### src/rtl/stack_xfer_seq_pkg.sv
// Shared bus select codes, slot/state enums and the postbyte-to-slot expansion
// used by the 6809 stack transfer sequencer.
package stack_xfer_seq_pkg;

    localparam logic [3:0] AB_NONE = 4'd0;
    localparam logic [3:0] AB_PC   = 4'd1;
    localparam logic [3:0] AB_SP   = 4'd2;
    localparam logic [3:0] AB_US   = 4'd3;
    localparam logic [3:0] AB_X    = 4'd4;
    localparam logic [3:0] AB_Y    = 4'd5;
    localparam logic [3:0] AB_AR   = 4'd6;

    localparam logic [4:0] DB_NONE = 5'd0;
    localparam logic [4:0] DB_CC   = 5'd1;
    localparam logic [4:0] DB_A    = 5'd2;
    localparam logic [4:0] DB_B    = 5'd3;
    localparam logic [4:0] DB_DP   = 5'd4;
    localparam logic [4:0] DB_XH   = 5'd5;
    localparam logic [4:0] DB_XL   = 5'd6;
    localparam logic [4:0] DB_YH   = 5'd7;
    localparam logic [4:0] DB_YL   = 5'd8;
    localparam logic [4:0] DB_USH  = 5'd9;
    localparam logic [4:0] DB_USL  = 5'd10;
    localparam logic [4:0] DB_SPH  = 5'd11;
    localparam logic [4:0] DB_SPL  = 5'd12;
    localparam logic [4:0] DB_ARH  = 5'd13;
    localparam logic [4:0] DB_ARL  = 5'd14;
    localparam logic [4:0] DB_MEM  = 5'd15;

    localparam int NUM_SLOTS = 11;

    // Slots are numbered in pull order (lowest stack address first).
    typedef enum logic [3:0] {
        SL_CC, SL_A, SL_B, SL_XH, SL_XL, SL_YH, SL_YL,
        SL_OTHH, SL_OTHL, SL_PCH, SL_PCL
    } slot_e;

    typedef enum logic [2:0] {
        ST_IDLE, ST_PRE, ST_WRITE, ST_READ, ST_MOVEPC, ST_EMPTY
    } state_e;

    // DP (b3) has no data-bus path and never becomes a slot.
    function automatic logic [NUM_SLOTS-1:0] mask_to_slots(input logic [7:0] m);
        logic [NUM_SLOTS-1:0] s;
        s          = '0;
        s[SL_CC]   = m[0];
        s[SL_A]    = m[1];
        s[SL_B]    = m[2];
        s[SL_XH]   = m[4];
        s[SL_XL]   = m[4];
        s[SL_YH]   = m[5];
        s[SL_YL]   = m[5];
        s[SL_OTHH] = m[6];
        s[SL_OTHL] = m[6];
        s[SL_PCH]  = m[7];
        s[SL_PCL]  = m[7];
        return s;
    endfunction

endpackage

### src/rtl/stack_xfer_seq_slot_pick.sv
// Priority encoder over the remaining slots: lowest slot first when pulling,
// highest first when pushing, plus the slot's data-bus code and a last flag.
module stack_slot_pick
    import stack_xfer_seq_pkg::*;
(
    input  logic [NUM_SLOTS-1:0] remaining,
    input  logic                 pull,
    input  logic                 use_u,
    output logic [3:0]           slot,
    output logic [4:0]           db_code,
    output logic                 last
);

    // NOTE: every combinational output gets a default before any branch, so no latch is inferred.
    always_comb begin
        slot = SL_CC;
        if (pull) begin
            for (int i = NUM_SLOTS - 1; i >= 0; i--) begin
                if (remaining[i]) slot = 4'(i);
            end
        end else begin
            for (int i = 0; i < NUM_SLOTS; i++) begin
                if (remaining[i]) slot = 4'(i);
            end
        end
    end

    always_comb begin
        db_code = DB_NONE;
        case (slot)
            SL_CC:   db_code = DB_CC;
            SL_A:    db_code = DB_A;
            SL_B:    db_code = DB_B;
            SL_XH:   db_code = DB_XH;
            SL_XL:   db_code = DB_XL;
            SL_YH:   db_code = DB_YH;
            SL_YL:   db_code = DB_YL;
            SL_OTHH: db_code = use_u ? DB_SPH : DB_USH;
            SL_OTHL: db_code = use_u ? DB_SPL : DB_USL;
            SL_PCH:  db_code = DB_ARH;
            SL_PCL:  db_code = DB_ARL;
            default: db_code = DB_NONE;
        endcase
    end

    assign last = ((remaining & ~(NUM_SLOTS'(1) << slot)) == '0);

endmodule

### src/rtl/stack_xfer_seq.sv
// 6809 PSHS/PSHU/PULS/PULU sequencer: walks the postbyte register list one memory
// byte per cycle and drives Moore-decoded datapath select, strobe and inc/dec codes.
module stack_xfer_seq
    import stack_xfer_seq_pkg::*;
#(
    parameter int AB_SEL_W = 4,
    parameter int DB_SEL_W = 5,
    parameter int FAB_W    = 16,
    parameter int FDB_W    = 17
) (
    input  logic                clk,
    input  logic                reset,
    input  logic                start,
    input  logic                pull,
    input  logic                use_u,
    input  logic [7:0]          mask,
    output logic                busy,
    output logic                done,
    output logic                dp_skipped,
    output logic [AB_SEL_W-1:0] output_on_ab,
    output logic [DB_SEL_W-1:0] output_on_db,
    output logic [FAB_W-1:0]    fetch_from_ab,
    output logic [FDB_W-1:0]    fetch_from_db,
    output logic [AB_SEL_W-1:0] inc,
    output logic [AB_SEL_W-1:0] dec
);

    state_e               state_q, state_d;
    logic [NUM_SLOTS-1:0] rem_q, rem_d;
    logic                 pull_q, pull_d;
    logic                 use_u_q, use_u_d;
    logic                 pc_q, pc_d;
    logic                 dp_q, dp_d;

    logic [3:0]           slot;
    logic [4:0]           slot_db;
    logic                 slot_last;
    logic [3:0]           stk;
    logic [NUM_SLOTS-1:0] start_slots;

    stack_slot_pick u_pick (
        .remaining (rem_q),
        .pull      (pull_q),
        .use_u     (use_u_q),
        .slot      (slot),
        .db_code   (slot_db),
        .last      (slot_last)
    );

    assign stk         = use_u_q ? AB_US : AB_SP;
    assign start_slots = mask_to_slots(mask);

    always_comb begin
        state_d       = state_q;
        rem_d         = rem_q;
        pull_d        = pull_q;
        use_u_d       = use_u_q;
        pc_d          = pc_q;
        dp_d          = dp_q;
        done          = 1'b0;
        output_on_ab  = '0;
        output_on_db  = '0;
        fetch_from_ab = '0;
        fetch_from_db = '0;
        inc           = '0;
        dec           = '0;

        case (state_q)
            ST_IDLE: begin
                if (start) begin
                    pull_d  = pull;
                    use_u_d = use_u;
                    pc_d    = mask[7];
                    dp_d    = mask[3];
                    rem_d   = start_slots;
                    if (start_slots == '0) state_d = ST_EMPTY;
                    else if (pull)         state_d = ST_READ;
                    else                   state_d = ST_PRE;
                end
            end
            // PC is staged into AR here so the WRITE cycles can source its bytes from AR.
            ST_PRE: begin
                dec = stk;
                if (pc_q) begin
                    output_on_ab         = AB_PC;
                    fetch_from_ab[AB_AR] = 1'b1;
                end
                state_d = ST_WRITE;
            end
            ST_WRITE: begin
                output_on_ab          = stk;
                output_on_db          = slot_db;
                fetch_from_db[DB_MEM] = 1'b1;
                rem_d                 = rem_q & ~(NUM_SLOTS'(1) << slot);
                if (slot_last) begin
                    done    = 1'b1;
                    state_d = ST_IDLE;
                end else begin
                    dec = stk;
                end
            end
            ST_READ: begin
                output_on_ab           = stk;
                output_on_db           = DB_MEM;
                fetch_from_db[slot_db] = 1'b1;
                inc                    = stk;
                rem_d                  = rem_q & ~(NUM_SLOTS'(1) << slot);
                if (slot_last) begin
                    done    = !pc_q;
                    state_d = pc_q ? ST_MOVEPC : ST_IDLE;
                end
            end
            ST_MOVEPC: begin
                output_on_ab         = AB_AR;
                fetch_from_ab[AB_PC] = 1'b1;
                done                 = 1'b1;
                state_d              = ST_IDLE;
            end
            ST_EMPTY: begin
                done    = 1'b1;
                state_d = ST_IDLE;
            end
            default: state_d = ST_IDLE;
        endcase
    end

    // NOTE: state registers use non-blocking assignments so every flop samples pre-edge values.
    always_ff @(posedge clk or posedge reset) begin
        if (reset) begin
            state_q <= ST_IDLE;
            rem_q   <= '0;
            pull_q  <= 1'b0;
            use_u_q <= 1'b0;
            pc_q    <= 1'b0;
            dp_q    <= 1'b0;
        end else begin
            state_q <= state_d;
            rem_q   <= rem_d;
            pull_q  <= pull_d;
            use_u_q <= use_u_d;
            pc_q    <= pc_d;
            dp_q    <= dp_d;
        end
    end

    assign busy       = (state_q != ST_IDLE);
    assign dp_skipped = dp_q;

endmodule
### config.mk
export PLATFORM = ihp-sg13g2
export DESIGN_NAME = stack_xfer_seq
export DESIGN_NICKNAME = d
export VERILOG_FILES = /design/src/rtl/stack_xfer_seq_pkg.sv /design/src/rtl/stack_xfer_seq_slot_pick.sv /design/src/rtl/stack_xfer_seq.sv
export SDC_FILE = /design/constraint.sdc
export NUM_CORES = 1
export LEC_CHECK = 0
export BUFFER_PORTS_ARGS = -buffer_cell sg13g2_buf_2
export CAP_MARGIN = 20
export CORE_MARGIN = 20
export CORE_UTILIZATION = 41
export CTS_CLUSTER_SIZE = 5
export DETAILED_ROUTE_END_ITERATION = 10
export PLACE_DENSITY = 0.77
export SYNTH_ARGS = -nofsm -noshare
export SYNTH_HDL_FRONTEND = slang
export SYNTH_SLANG_ARGS = --single-unit
### constraint.sdc
create_clock -name clk -period 1.7 [get_ports clk]
set_input_delay 0.085 -clock clk [delete_from_list [all_inputs] [get_ports clk]]
set_output_delay 0.085 -clock clk [all_outputs]
set_load 0.01 [all_outputs]
# After elaboration in Yosys (flattened, before gate mapping)
# Cells that the tools add are included.
[word_totals] regBits=18 in_bits=13
[op_classes] order_cmp=2 n_eq_ne=18 shift=1 n_mux=52 bitwise_logic=2 reduce_logical=13
[op_table] cell="2-to-1 mux 4 bit" n=15
[op_table] cell="one-hot mux 5 bit (11 select lines)" n=1
[op_table] cell="2-to-1 mux 3 bit" n=10
[op_table] cell="zero test 11 bit" n=2
[op_table] cell="one-hot mux 11 bit (2 select lines)" n=1
[op_table] cell="== test 4 x 3 -> 1 bit, second input constant" n=4
[op_table] cell="2-to-1 mux 15 bit" n=1
[op_table] cell="== test 4 bit, second input constant" n=3
[op_table] cell="2-to-1 mux 2 bit" n=6
[op_table] cell="one-hot mux 3 bit (4 select lines)" n=1
[op_table] cell="AND 11 bit" n=1
[op_table] cell="2-to-1 mux 11 bit" n=1
[op_table] cell="inverter 11 bit" n=1
[op_table] cell="left shift 1 x 4 -> 11 bit, first input constant" n=1
[op_table] cell="2-to-1 mux 1 bit" n=10
[op_table] cell="one-hot mux 5 bit (2 select lines)" n=1
[op_table] cell="one-hot mux 3 bit (3 select lines)" n=1
[op_table] cell="== test 4 x 2 -> 1 bit, second input constant" n=2
[op_table] cell="== test 3 x 2 -> 1 bit, second input constant" n=2
[op_table] cell="== test 3 bit, second input constant" n=2
[op_table] cell="< comparator 5 x 6 -> 1 bit, second input constant" n=1
[op_table] cell="inequality test 2 bit, second input constant" n=3
[op_table] cell="demux 1 bit (select 5 bit)" n=1
[op_table] cell=">= comparator 5 x 1 -> 1 bit, second input constant" n=1
[op_table] cell="14 further kinds" n=16

# Depth between registers and ports, before layout
# Gate-level depths: netlist of the first run.
[logic_depth] ltp_word=19 ltp_mapped=10 mapped_depth_nobuf=9

# Cells and area by module
# From an unflattened synthesis of the first run, not the netlist that was laid out.
[unflattened] cells_unflattened=258 hier_area_um2=3158.5
[by_module_without_submodules] module="stack_xfer_seq" n_inst=1 cells_per_inst=170 area_per_inst_um2=2289.7 seq_area_each_um2=881.8
[by_module_without_submodules] module="stack_slot_pick" n_inst=1 cells_per_inst=88 area_per_inst_um2=868.8 seq_area_each_um2=0.0

# Worst setup path before layout of the first run
# Ideal clock, no wire load.
[synth_timing] path_kind="register to output" from="reg rem_q[6]" to="out done" arrival_time_ns=1.355 required_time_ns=1.615 path_slack_ns=0.260 stages_incl_launch_ff=11 path_cell_list="dfrbpq_1 -> nor2b_1 -> nor4_2 -> a221oi_1 -> and2_1 -> buf_4 -> nand3_1 -> a21oi_1 -> o21ai_1 -> or4_1 -> o21ai_1"
[synth_between] elab_chain_cells=14
[synth_lines] item="from (decl)" line_no="stack_xfer_seq.sv:29" rtl="logic [NUM_SLOTS-1:0] rem_q, rem_d;"
[synth_lines] item="from (signal assigned)" line_no="stack_xfer_seq.sv:138" rtl="rem_q <= rem_d;"
[synth_lines] item="2-to-1 mux 4 bit (7 in a row)" line_no="stack_xfer_seq_slot_pick.sv:19" rtl="if (remaining[i]) slot = 4'(i);"
[synth_lines] item="2-to-1 mux 4 bit" line_no="stack_xfer_seq_slot_pick.sv:17" rtl="if (pull) begin"
[synth_lines] item="left shift 1 x 4 -> 11 bit" line_no="stack_xfer_seq_slot_pick.sv:46" rtl="assign last = ((remaining & ~(NUM_SLOTS'(1) << slot)) == '0);"
[synth_lines] item="inverter 11 bit" line_no="stack_xfer_seq_slot_pick.sv:46"
[synth_lines] item="AND 11 bit *" line_no="stack_xfer_seq_slot_pick.sv:46"
[synth_lines] item="zero test 11 bit *" line_no="stack_xfer_seq_slot_pick.sv:46"
[synth_lines] item="2-to-1 mux 1 bit, on equally long branches" line_no="stack_xfer_seq.sv:95, stack_xfer_seq.sv:108"
[synth_lines] item="one-hot mux 1 bit (3 select lines) *" line_no="stack_xfer_seq.sv:68" rtl="case (state_q)"
[synth_lines] item="to (decl)" line_no="stack_xfer_seq.sv:18" rtl="output logic done,"
# Mark *: on every way between the ends. The rest lies on a longest branch, timed or not.

# Final worst setup path of the first run
[layout_timing] from="reg rem_q[7]" to="out done"
[layout_between] elab_chain_cells=15
[layout_lines] item="2-to-1 mux 4 bit (8 in a row)" line_no="stack_xfer_seq_slot_pick.sv:19"
[layout_lines] item="2-to-1 mux 4 bit" line_no="stack_xfer_seq_slot_pick.sv:17"
[layout_lines] item="left shift 1 x 4 -> 11 bit" line_no="stack_xfer_seq_slot_pick.sv:46"
[layout_lines] item="inverter 11 bit" line_no="stack_xfer_seq_slot_pick.sv:46"
[layout_lines] item="AND 11 bit *" line_no="stack_xfer_seq_slot_pick.sv:46"
[layout_lines] item="zero test 11 bit *" line_no="stack_xfer_seq_slot_pick.sv:46"
[layout_lines] item="2-to-1 mux 1 bit, on equally long branches" line_no="stack_xfer_seq.sv:95, stack_xfer_seq.sv:108"
[layout_lines] item="one-hot mux 1 bit (3 select lines) *" line_no="stack_xfer_seq.sv:68"
# Marks and branches as above.

==> results.toml, run 1 <==
[drt]
drt_wl_total_um = 8130
avgViaCountPerCell = 5.81
drc = 0
vias = 1918
ant_nets = 0
drt_pass1_iterations = 4
drt_iter0_drc = 115
wl_per_cell_um = 24.6

[status]
violations = "setup timing"
status = "finished, violations left"

[finish]
area_growth_pct = 25.3
nNetsFinal = 343
drive_above_1_share = 0.273
n_antenna_cell = 0

[global_route]
busiest_layer = "Metal2"
grt_pass1_vias = 1888
overflow = 0
grtUsageTotal = 0.0703
grt_first_pass_wirelength_um = 12500
grtUsagemetal3 = 0.109
antenna_found_initial = 0
grt_util_metal2 = 0.179
use_metal4 = 0.00240
grt_max_degree = 9

[placed_design]
place.gp.congestion = 0.503
portBuffers = 42
post-dp-hpwl_um = 6570

[setup_path]
cp_common_cell = "o21ai_1"
cp_max_fo = 6
r2r_setup_slack_ns = 0.10
r2r_end = "state_q[2]$_DFFE_PP0P_"
slowest_delay_ns = 0.26
rr_worst_depth = 11
r2r-start = "rem_q[5]$_DFFE_PP0P_"
endpoint_kind = "primary output"
critPathKind = "flop to primary output"
slowest_stage = "a221oi_1"
crit_required_ns = 1.62
critPathLaunchType = "flop"
arrival_ns = 1.71
path_cells = "inv_1 -> o21ai_1 -> a221oi_1 -> and2_2 -> nand3_1 -> a21oi_1 -> o21ai_1 -> or4_1 -> o21ai_1 -> buf_2"

[logic_synthesis]
muxShareOfSynthArea = 0.0183
ys_ff_latch = 18
yosysSeqAreaShare = 0.296
synth_compound_area_frac = 0.204
synth_cell_types = 33
synth-simple-area-share = 0.345
syn_area_per_cell_um2 = 11.8
synth-xor-area-share = 0
netlist_instances = 252
yosys_warnings = 1
synth_area_um2 = 2980
ys.flop_type = "dfrbpq_1"
synth_comb_area_leader = "simple AND/OR/NAND/NOR gates"

[die]
core_region_area_um2 = 6740
dieArea_um2 = 15700
die_w_um = 125
taps = 0
num_rows = 21
die_h_um = 125
start_util = 0.442
num_io_pins = 66

[timing]
relSlewSlack = 0.878
finalCriticalPeriod_ns = 1.79
tns_ns = -0.289
fin_skew_ns = 0.00361
fmax_mhz = 558
finalSetupViolCount = 6
period_share = 1.05
fin_ws_ns = -0.0923
drv_slew = 0
tightest_slew_ns = 0.306
hold_viol = 0
rsz0062_at_grt = "yes"
whs_ns = 0.0799
drv_fanout = 0

[clock_network]
htreeDepth = 2
clkTransAtPathRegs_ns = 0.04
insertion_delay_ns = 0.18
cts_buffer_depth = 2
cts.sinks = 18
clockRootBuffer = "buf_4"
cts_buffers = 5
cts_tree = "built"

[power_and_ir_drop]
vdd_ir_drop_max_mv = 10.1
p_per_area_nw_per_um2 = 953
power.leakage_nw = 203

[worst_hold_path]
hold_class = "input pin to flop"
min_from = "pull"
holdPathStages = 3
min_to = "pull_q$_DFFE_PP0P_"

[job]
cap_violations = 0
## sequential cells by signal, summed over array words and instances (netlist names)
register	cells
use_u_q	1
rem_q	11
dp_skipped	1
pull_q	1
pc_q	1
state_q	3
## Yosys cell counts (2+ instances only)
| master | count | share of area |
|---|---|---|
| or2_1 | 6 | 0.018 |
| nor2_1 | 22 | 0.054 |
| o21ai_1 | 25 | 0.076 |
| nor4_1 | 5 | 0.018 |
| a22oi_1 | 12 | 0.044 |
| nand4_1 | 5 | 0.018 |
| nand3_1 | 10 | 0.030 |
| nand2b_1 | 6 | 0.018 |
| a21oi_2 | 2 | 0.0097 |
| or4_1 | 3 | 0.015 |
| and2_1 | 4 | 0.012 |
| inv_1 | 25 | 0.046 |
| nor3_2 | 2 | 0.011 |
| buf_4 | 2 | 0.0097 |
| a21o_1 | 8 | 0.034 |
| nand2_1 | 22 | 0.054 |
| nor2_2 | 3 | 0.011 |
| nor3_1 | 14 | 0.043 |
| a21oi_1 | 10 | 0.030 |
| nor2b_1 | 3 | 0.0091 |
| buf_1 | 31 | 0.076 |
| dfrbpq_1 | 18 | 0.30 |
| mux2_1 | 3 | 0.018 |
| a221oi_1 | 2 | 0.0097 |
## worst max path at each step
stage / startpoint / to / slack, ns / depth (start not counted)
2_1_floorplan: rem_q[6]$_DFFE_PP0P_ / done / 0.26 / 10
3_3_place_gp: rem_q[6]$_DFFE_PP0P_ / done / 0.05 / 10
3_5_place_dp: rem_q[6]$_DFFE_PP0P_ / done / 0.04 / 10
4_1_cts: rem_q[5]$_DFFE_PP0P_ / dec[1] / -0.03 / 10
5_1_grt: rem_q[2]$_DFFE_PP0P_ / dec[1] / -0.20 / 10
6_report: rem_q[7]$_DFFE_PP0P_ / done / -0.09 / 10
## through the flow
step | power (mW) | utilization | instances | setup WS, ns | instance area [um2]
after global placement | 3.01 | 0.508 | 305 | 0.0532 | 3430
final | 3.56 | 0.554 | 330 | -0.0923 | 3730
after CTS | 3.43 | 0.543 | 326 | -0.0324 | 3660
after floorplan | 2.39 | - | 274 | 0.260 | 3140
after detailed placement | 3.05 | 0.508 | 305 | 0.0397 | 3430
after global routing | 3.84 | 0.554 | 330 | -0.198 | 3730
## timing repair
action	CTS	global route
endpoints found under the setup margin	7	15
endpoints found under the hold margin	0	0
hold buffers	0	0
resized for setup	15	15
setup buffers	14	7
pin swaps	19	22
gates cloned	0	0
## critical path: cells and delay by family, from the launching register on
kind | cells | cell delay (ns)
compound gates | 5 | 0.60
simple gates | 3 | 0.52
buf+inv | 2 | 0.17
flops | 1 | 0.23
## layer usage
metal	vias to the layer above	wire length (um)
Metal5	-	0
Metal4	0	310
Metal3	74	3590
Metal2	857	4230
Metal1	987	-
## report_power, final
group	internal, mW	switching, mW
registers	0.826	0.150
logic	0.996	1.38
clock network	0.111	0.0977
total	1.93	1.62
## area by class of cell
cell class                      instances  area, um2
Inverter                               25        136
Tie cell                               23        167
Timing Repair Buffer                   83        728
Fill cell                             413       3010
Sequential cell                        18        898
Clock inverter                          2       10.9
Clock buffer                            5       72.6
Multi-Input combinational cell        174       1720
## kinds of logic after synthesis
family / count (synthesis)
buffers and inverters: 59
AOI/OAI and AO/OA: 59
and+or+nand+nor: 112
DFF: 18
muxes: 3
other: 1
## layout by cell type (no fill, tap or decap)
cell,synthesis,layout
buf_2,1,52
buf_1,31,28
inv_1,25,27
o21ai_1,25,25
tielo,1,23
nand2_1,22,19
nor2_1,22,18
nor3_1,14,14
a22oi_1,12,12
a21oi_1,10,10
nand3_1,10,10
dfrbpq_1,18,9
dfrbpq_2,0,9
a21o_1,8,8
nor2_2,3,7
buf_4,2,7
or2_1,6,6
nand2b_1,6,6
nor4_1,5,5
nand4_1,5,5
nand2_2,1,4
mux2_1,3,3
or4_1,3,3
and2_1,4,3
nor3_2,2,2
a21oi_2,2,2
nor2b_2,1,2
a221oi_1,2,2
nor2b_1,3,2
or3_1,1,1
nand2b_2,1,1
nor4_2,1,1
and4_2,1,1
and2_2,0,1
nand3b_1,1,1
buf_8,0,1
No activity file was read; power rests on OpenSTA's default activity.
==> run 2, diff against run 1 <==
Clock period 1.7 ns to 1.9 ns, I/O delays scaled along.
==> results.toml, run 2 (synthesis gave the netlist of run 1 again) <==
[drt]
ant_nets = 0
drc = 0
wl_per_cell_um = 24.5
drt_iter0_drc = 145
metal3_length_um = 3530
wl_metal4_um = 409
vias = 1941
avgViaCountPerCell = 5.99
wl_metal2_um = 3970
drt_wl_total_um = 7940
drt_pass1_iterations = 4

[finish]
post-route-cell-area_um2 = 3620
n_antenna_cell = 0
layout_commonest_cell = "buf_2"
area_growth_pct = 21.6
largestRegisters = "rem_q x11, state_q x3"
largest_reg_flops = 11
finalNonFillerCells = 324
top_register = "rem_q"
drive_above_1_share = 0.219
mostFrequentLayoutCells = "buf_2, buf_1, inv_1"
nNetsFinal = 337
fin_util = 0.537

[clock_network]
cts_buffers = 5
clkTransAtPathRegs_ns = 0.04
cts.sinks = 18
cts_buffer_depth = 2
cts_tree = "built"
htreeDepth = 2
clockRootBuffer = "buf_4"
insertion_delay_ns = 0.18

[setup_path]
endpoint_kind = "primary output"
arrival_ns = 1.76
crit_required_ns = 1.80
critPathKind = "flop to primary output"
cp_max_fo = 6
critPathLaunchType = "flop"

[timing]
finalSetupViolCount = 0
fmax_mhz = 540
drv_fanout = 0
relSlewSlack = 0.899
drv_slew = 0
period_share = 0.975
fin_skew_ns = 0.00177
tightest_slew_ns = 0.252
hold_viol = 0
finalCriticalPeriod_ns = 1.85

[global_route]
grt_max_degree = 9
grt_pass1_vias = 1803
grtUsageTotal = 0.0659
antenna_found_initial = 0
overflow = 0
grt_first_pass_wirelength_um = 11700

[placed_design]
place.gp.congestion = 0.515
post-dp-hpwl_um = 6360
dpl-instance-area_um2 = 3370
placed_cells = 297
portBuffers = 42

[power_and_ir_drop]
p_per_area_nw_per_um2 = 843
power.leakage_nw = 205
vdd_ir_drop_max_mv = 6.96
finalPower_mw = 3.05

[die]
taps = 0
num_rows = 21
num_io_pins = 66
dieArea_um2 = 15700
die_h_um = 125
start_util = 0.442
core_region_area_um2 = 6740
die_w_um = 125

[worst_hold_path]
hold_class = "input pin to flop"

[job]
cap_violations = 0

[status]
status = "completed"
run 2: changes by cell type in the layout (fill, tap and decap cells not counted), sizes merged:
cell,change
buf,-6
run 2: path summary, 6_finish.rpt:
| kind | startpoint | end | slack, ns | cells after the start |
|---|---|---|---|---|
| setup / recovery | rem_q[5]$_DFFE_PP0P_ | done | 0.05 | 12 |
| hold / removal | pull | pull_q$_DFFE_PP0P_ | 0.09 | 3 |
| setup reg to reg | rem_q[5]$_DFFE_PP0P_ | state_q[2]$_DFFE_PP0P_ | 0.24 | 11 |
| hold reg to reg | dp_skipped$_DFFE_PP0P_ | dp_skipped$_DFFE_PP0P_ | 0.33 | 1 |
| max in group asynchronous | reset | pc_q$_DFFE_PP0P_ | 1.42 | 3 |
| min in group asynchronous | reset | rem_q[7]$_DFFE_PP0P_ | 0.20 | 2 |
run 2: metal layers:
layer / track usage / up-vias / part of all wire
Metal1: - / 974 / -
Metal2: 0.164 / 871 / 0.50
Metal3: 0.107 / 92 / 0.44
Metal4: 0 / 4 / 0.052
Metal5: 0 / - / 0.0033
run 2: final cells by class:
type	count	area (um2)
Fill cell	428	3120
Clock inverter	2	10.9
Multi-Input combinational cell	174	1700
Clock buffer	5	72.6
Sequential cell	18	896
Tie cell	23	167
Inverter	25	136
Timing Repair Buffer	77	644
run 2: what timing repair did:
| action | in CTS | in global routing |
|---|---|---|
| hold buffers | 0 | 0 |
| setup endpoints to repair | 3 | 6 |
| setup buffers | 1 | 19 |
| resized for setup | 1 | 9 |
| pin swaps | 0 | 10 |
run 2: where the power goes:
part | switching (mW) | total (mW) | internal (mW)
registers | 0.142 | 0.879 | 0.737
clock network | 0.0803 | 0.180 | 0.0996
logic | 1.19 | 1.99 | 0.802
run 2: worst max-delay path: stages, from the launching register on:
cell	delay, ns
dfrbpq_2	0.19
buf_4	0.08
nor2_1	0.06
o21ai_1	0.05
a221oi_1	0.19
buf_1	0.13
nand2_2	0.10
or4_1	0.20
nand3_1	0.06
nand3b_1	0.14
or4_1	0.23
o21ai_1	0.04
buf_2	0.10
run 2: through the flow:
stage               TNS (ns)  hold slack, ns  setup slack [ns]
global route         -0.0239          0.0887           -0.0232
detailed placement         0           0.281             0.159
CTS                        0          0.0867           0.00567
floorplan                  0           0.191             0.450
global placement           0           0.279             0.166
finish                     0          0.0892            0.0477
==> run 3, diff against run 2 <==
==> constraint.sdc (replaced) <==
create_clock -name clk -period 1.9 [get_ports clk]
set_input_delay 0.095 -clock clk [delete_from_list [all_inputs] [get_ports clk]]
set_output_delay 0.095 -clock clk [all_outputs]
set_load 0.005 [all_outputs]
==> results.toml, run 3 (synthesis gave the netlist of run 1 again) <==
[global_route]
grt_pass1_vias = 1796
grt_first_pass_wirelength_um = 11500
grt_max_degree = 9
grtUsageTotal = 0.0641
overflow = 0
antenna_found_initial = 0

[timing]
finalCriticalPeriod_ns = 1.84
hold_viol = 0
relSlewSlack = 0.906
fmax_mhz = 544
fin_skew_ns = 0.00150
drv_slew = 0
finalSetupViolCount = 0
period_share = 0.968
drv_fanout = 0
tightest_slew_ns = 0.236

[finish]
seqCellArea_um2 = 894
post-route-cell-area_um2 = 3610
layout_commonest_cell = "buf_2"
top_register = "rem_q"
fillerInstances = 431
area_growth_pct = 21.1
nNetsFinal = 333
mostFrequentLayoutCells = "buf_2, buf_1, inv_1"
n_antenna_cell = 0
largest_reg_flops = 11
multiInputGateArea_um2 = 1700
largestRegisters = "rem_q x11, state_q x3"
finalNonFillerCells = 320
drive_above_1_share = 0.222

[drt]
ant_nets = 0
drt_iter0_drc = 146
vias = 1922
drt_wl_total_um = 7800
drt_pass1_iterations = 4
drc = 0
wl_per_cell_um = 24.4
avgViaCountPerCell = 6.01

[worst_hold_path]
min_from = "pull"
hold_class = "input pin to flop"

[clock_network]
cts_hold_buf = 0
clkTransAtPathRegs_ns = 0.04
insertion_delay_ns = 0.18
htreeDepth = 2
cts.sinks = 18
cts_buffer_depth = 2
cts_buffers = 5
cts_tree = "built"
clockRootBuffer = "buf_4"

[placed_design]
place.gp.congestion = 0.505
dpl-instance-area_um2 = 3360
post-dp-hpwl_um = 6250
portBuffers = 42
placed_cells = 296

[die]
dieArea_um2 = 15700
start_util = 0.442
num_rows = 21
die_h_um = 125
num_io_pins = 66
core_region_area_um2 = 6740
taps = 0
die_w_um = 125

[setup_path]
crit_required_ns = 1.80
endpoint_kind = "primary output"
arrival_ns = 1.74
critPathKind = "flop to primary output"
cp_max_fo = 8
crit_start = "rem_q[8]$_DFFE_PP0P_"
r2r-start = "rem_q[8]$_DFFE_PP0P_"
critPathLaunchType = "flop"

[job]
cap_violations = 0

[status]
status = "completed"
==> run 3: cell types whose count changed in the layout (fill, tap and decap cells not counted), sizes merged <==
cell	delta
buf	-4
==> run 3: cell type report <==
| type | instances | area share |
|---|---|---|
| multi-input combinational | 174 | 0.470 |
| sequential | 18 | 0.248 |
| timing repair buffer | 73 | 0.175 |
| tie | 23 | 0.0463 |
| inverter | 25 | 0.0377 |
| clock buffer | 5 | 0.0201 |
| clock inverter | 2 | 0.00302 |
==> run 3: worst max-delay path, stage by stage (launching register included) <==
cell	delay, ns
dfrbpq_1	0.29
o21ai_1	0.11
a221oi_1	0.21
and2_2	0.18
buf_8	0.09
nand3_1	0.10
a21oi_1	0.11
o21ai_1	0.12
or4_1	0.22
o21ai_1	0.04
buf_2	0.10
==> run 3: final timing paths <==
check	end	slack (ns)	depth (start not counted)
worst max-delay path	done	0.06	10
worst min-delay path	pull_q$_DFFE_PP0P_	0.1	3
worst max register to register	state_q[2]$_DFFE_PP0P_	0.25	9
worst min register to register	dp_skipped$_DFFE_PP0P_	0.32	1
max in group asynchronous	pc_q$_DFFE_PP0P_	1.41	3
min in group asynchronous	rem_q[7]$_DFFE_PP0P_	0.21	2
==> run 3: metrics by stage <==
stage / worst slack (ns) / setup TNS [ns] / util / hold slack (ns)
after floorplan: 0.469 / 0 / - / 0.191
after global placement: 0.132 / 0 / 0.498 / 0.282
after detailed placement: 0.152 / 0 / 0.498 / 0.286
after CTS: 0.000955 / 0 / 0.513 / 0.0954
after global routing: -0.0429 / -0.135 / 0.535 / 0.102
final: 0.0602 / 0 / 0.535 / 0.0987
==> run 3: per-layer routing <==
layer	track usage	wire (um)	share of wire	up-vias
Metal5	0	17	0.0022	-
Metal2	0.155	3940	0.51	877
Metal4	0	303	0.039	2
Metal1	-	-	-	970
Metal3	0.107	3540	0.45	73
==> run 3: repair_timing <==
item / 4_1_cts / 5_1_grt
resized for setup: 1 / 9
pin swaps: 2 / 14
gates cloned: 0 / 0
setup endpoints to repair: 3 / 4
setup buffers: 2 / 15
Power of run 3 is left out: the tool's default activity adds up to more than one toggle a clock period on the data nets, which glitch-free logic cannot reach.
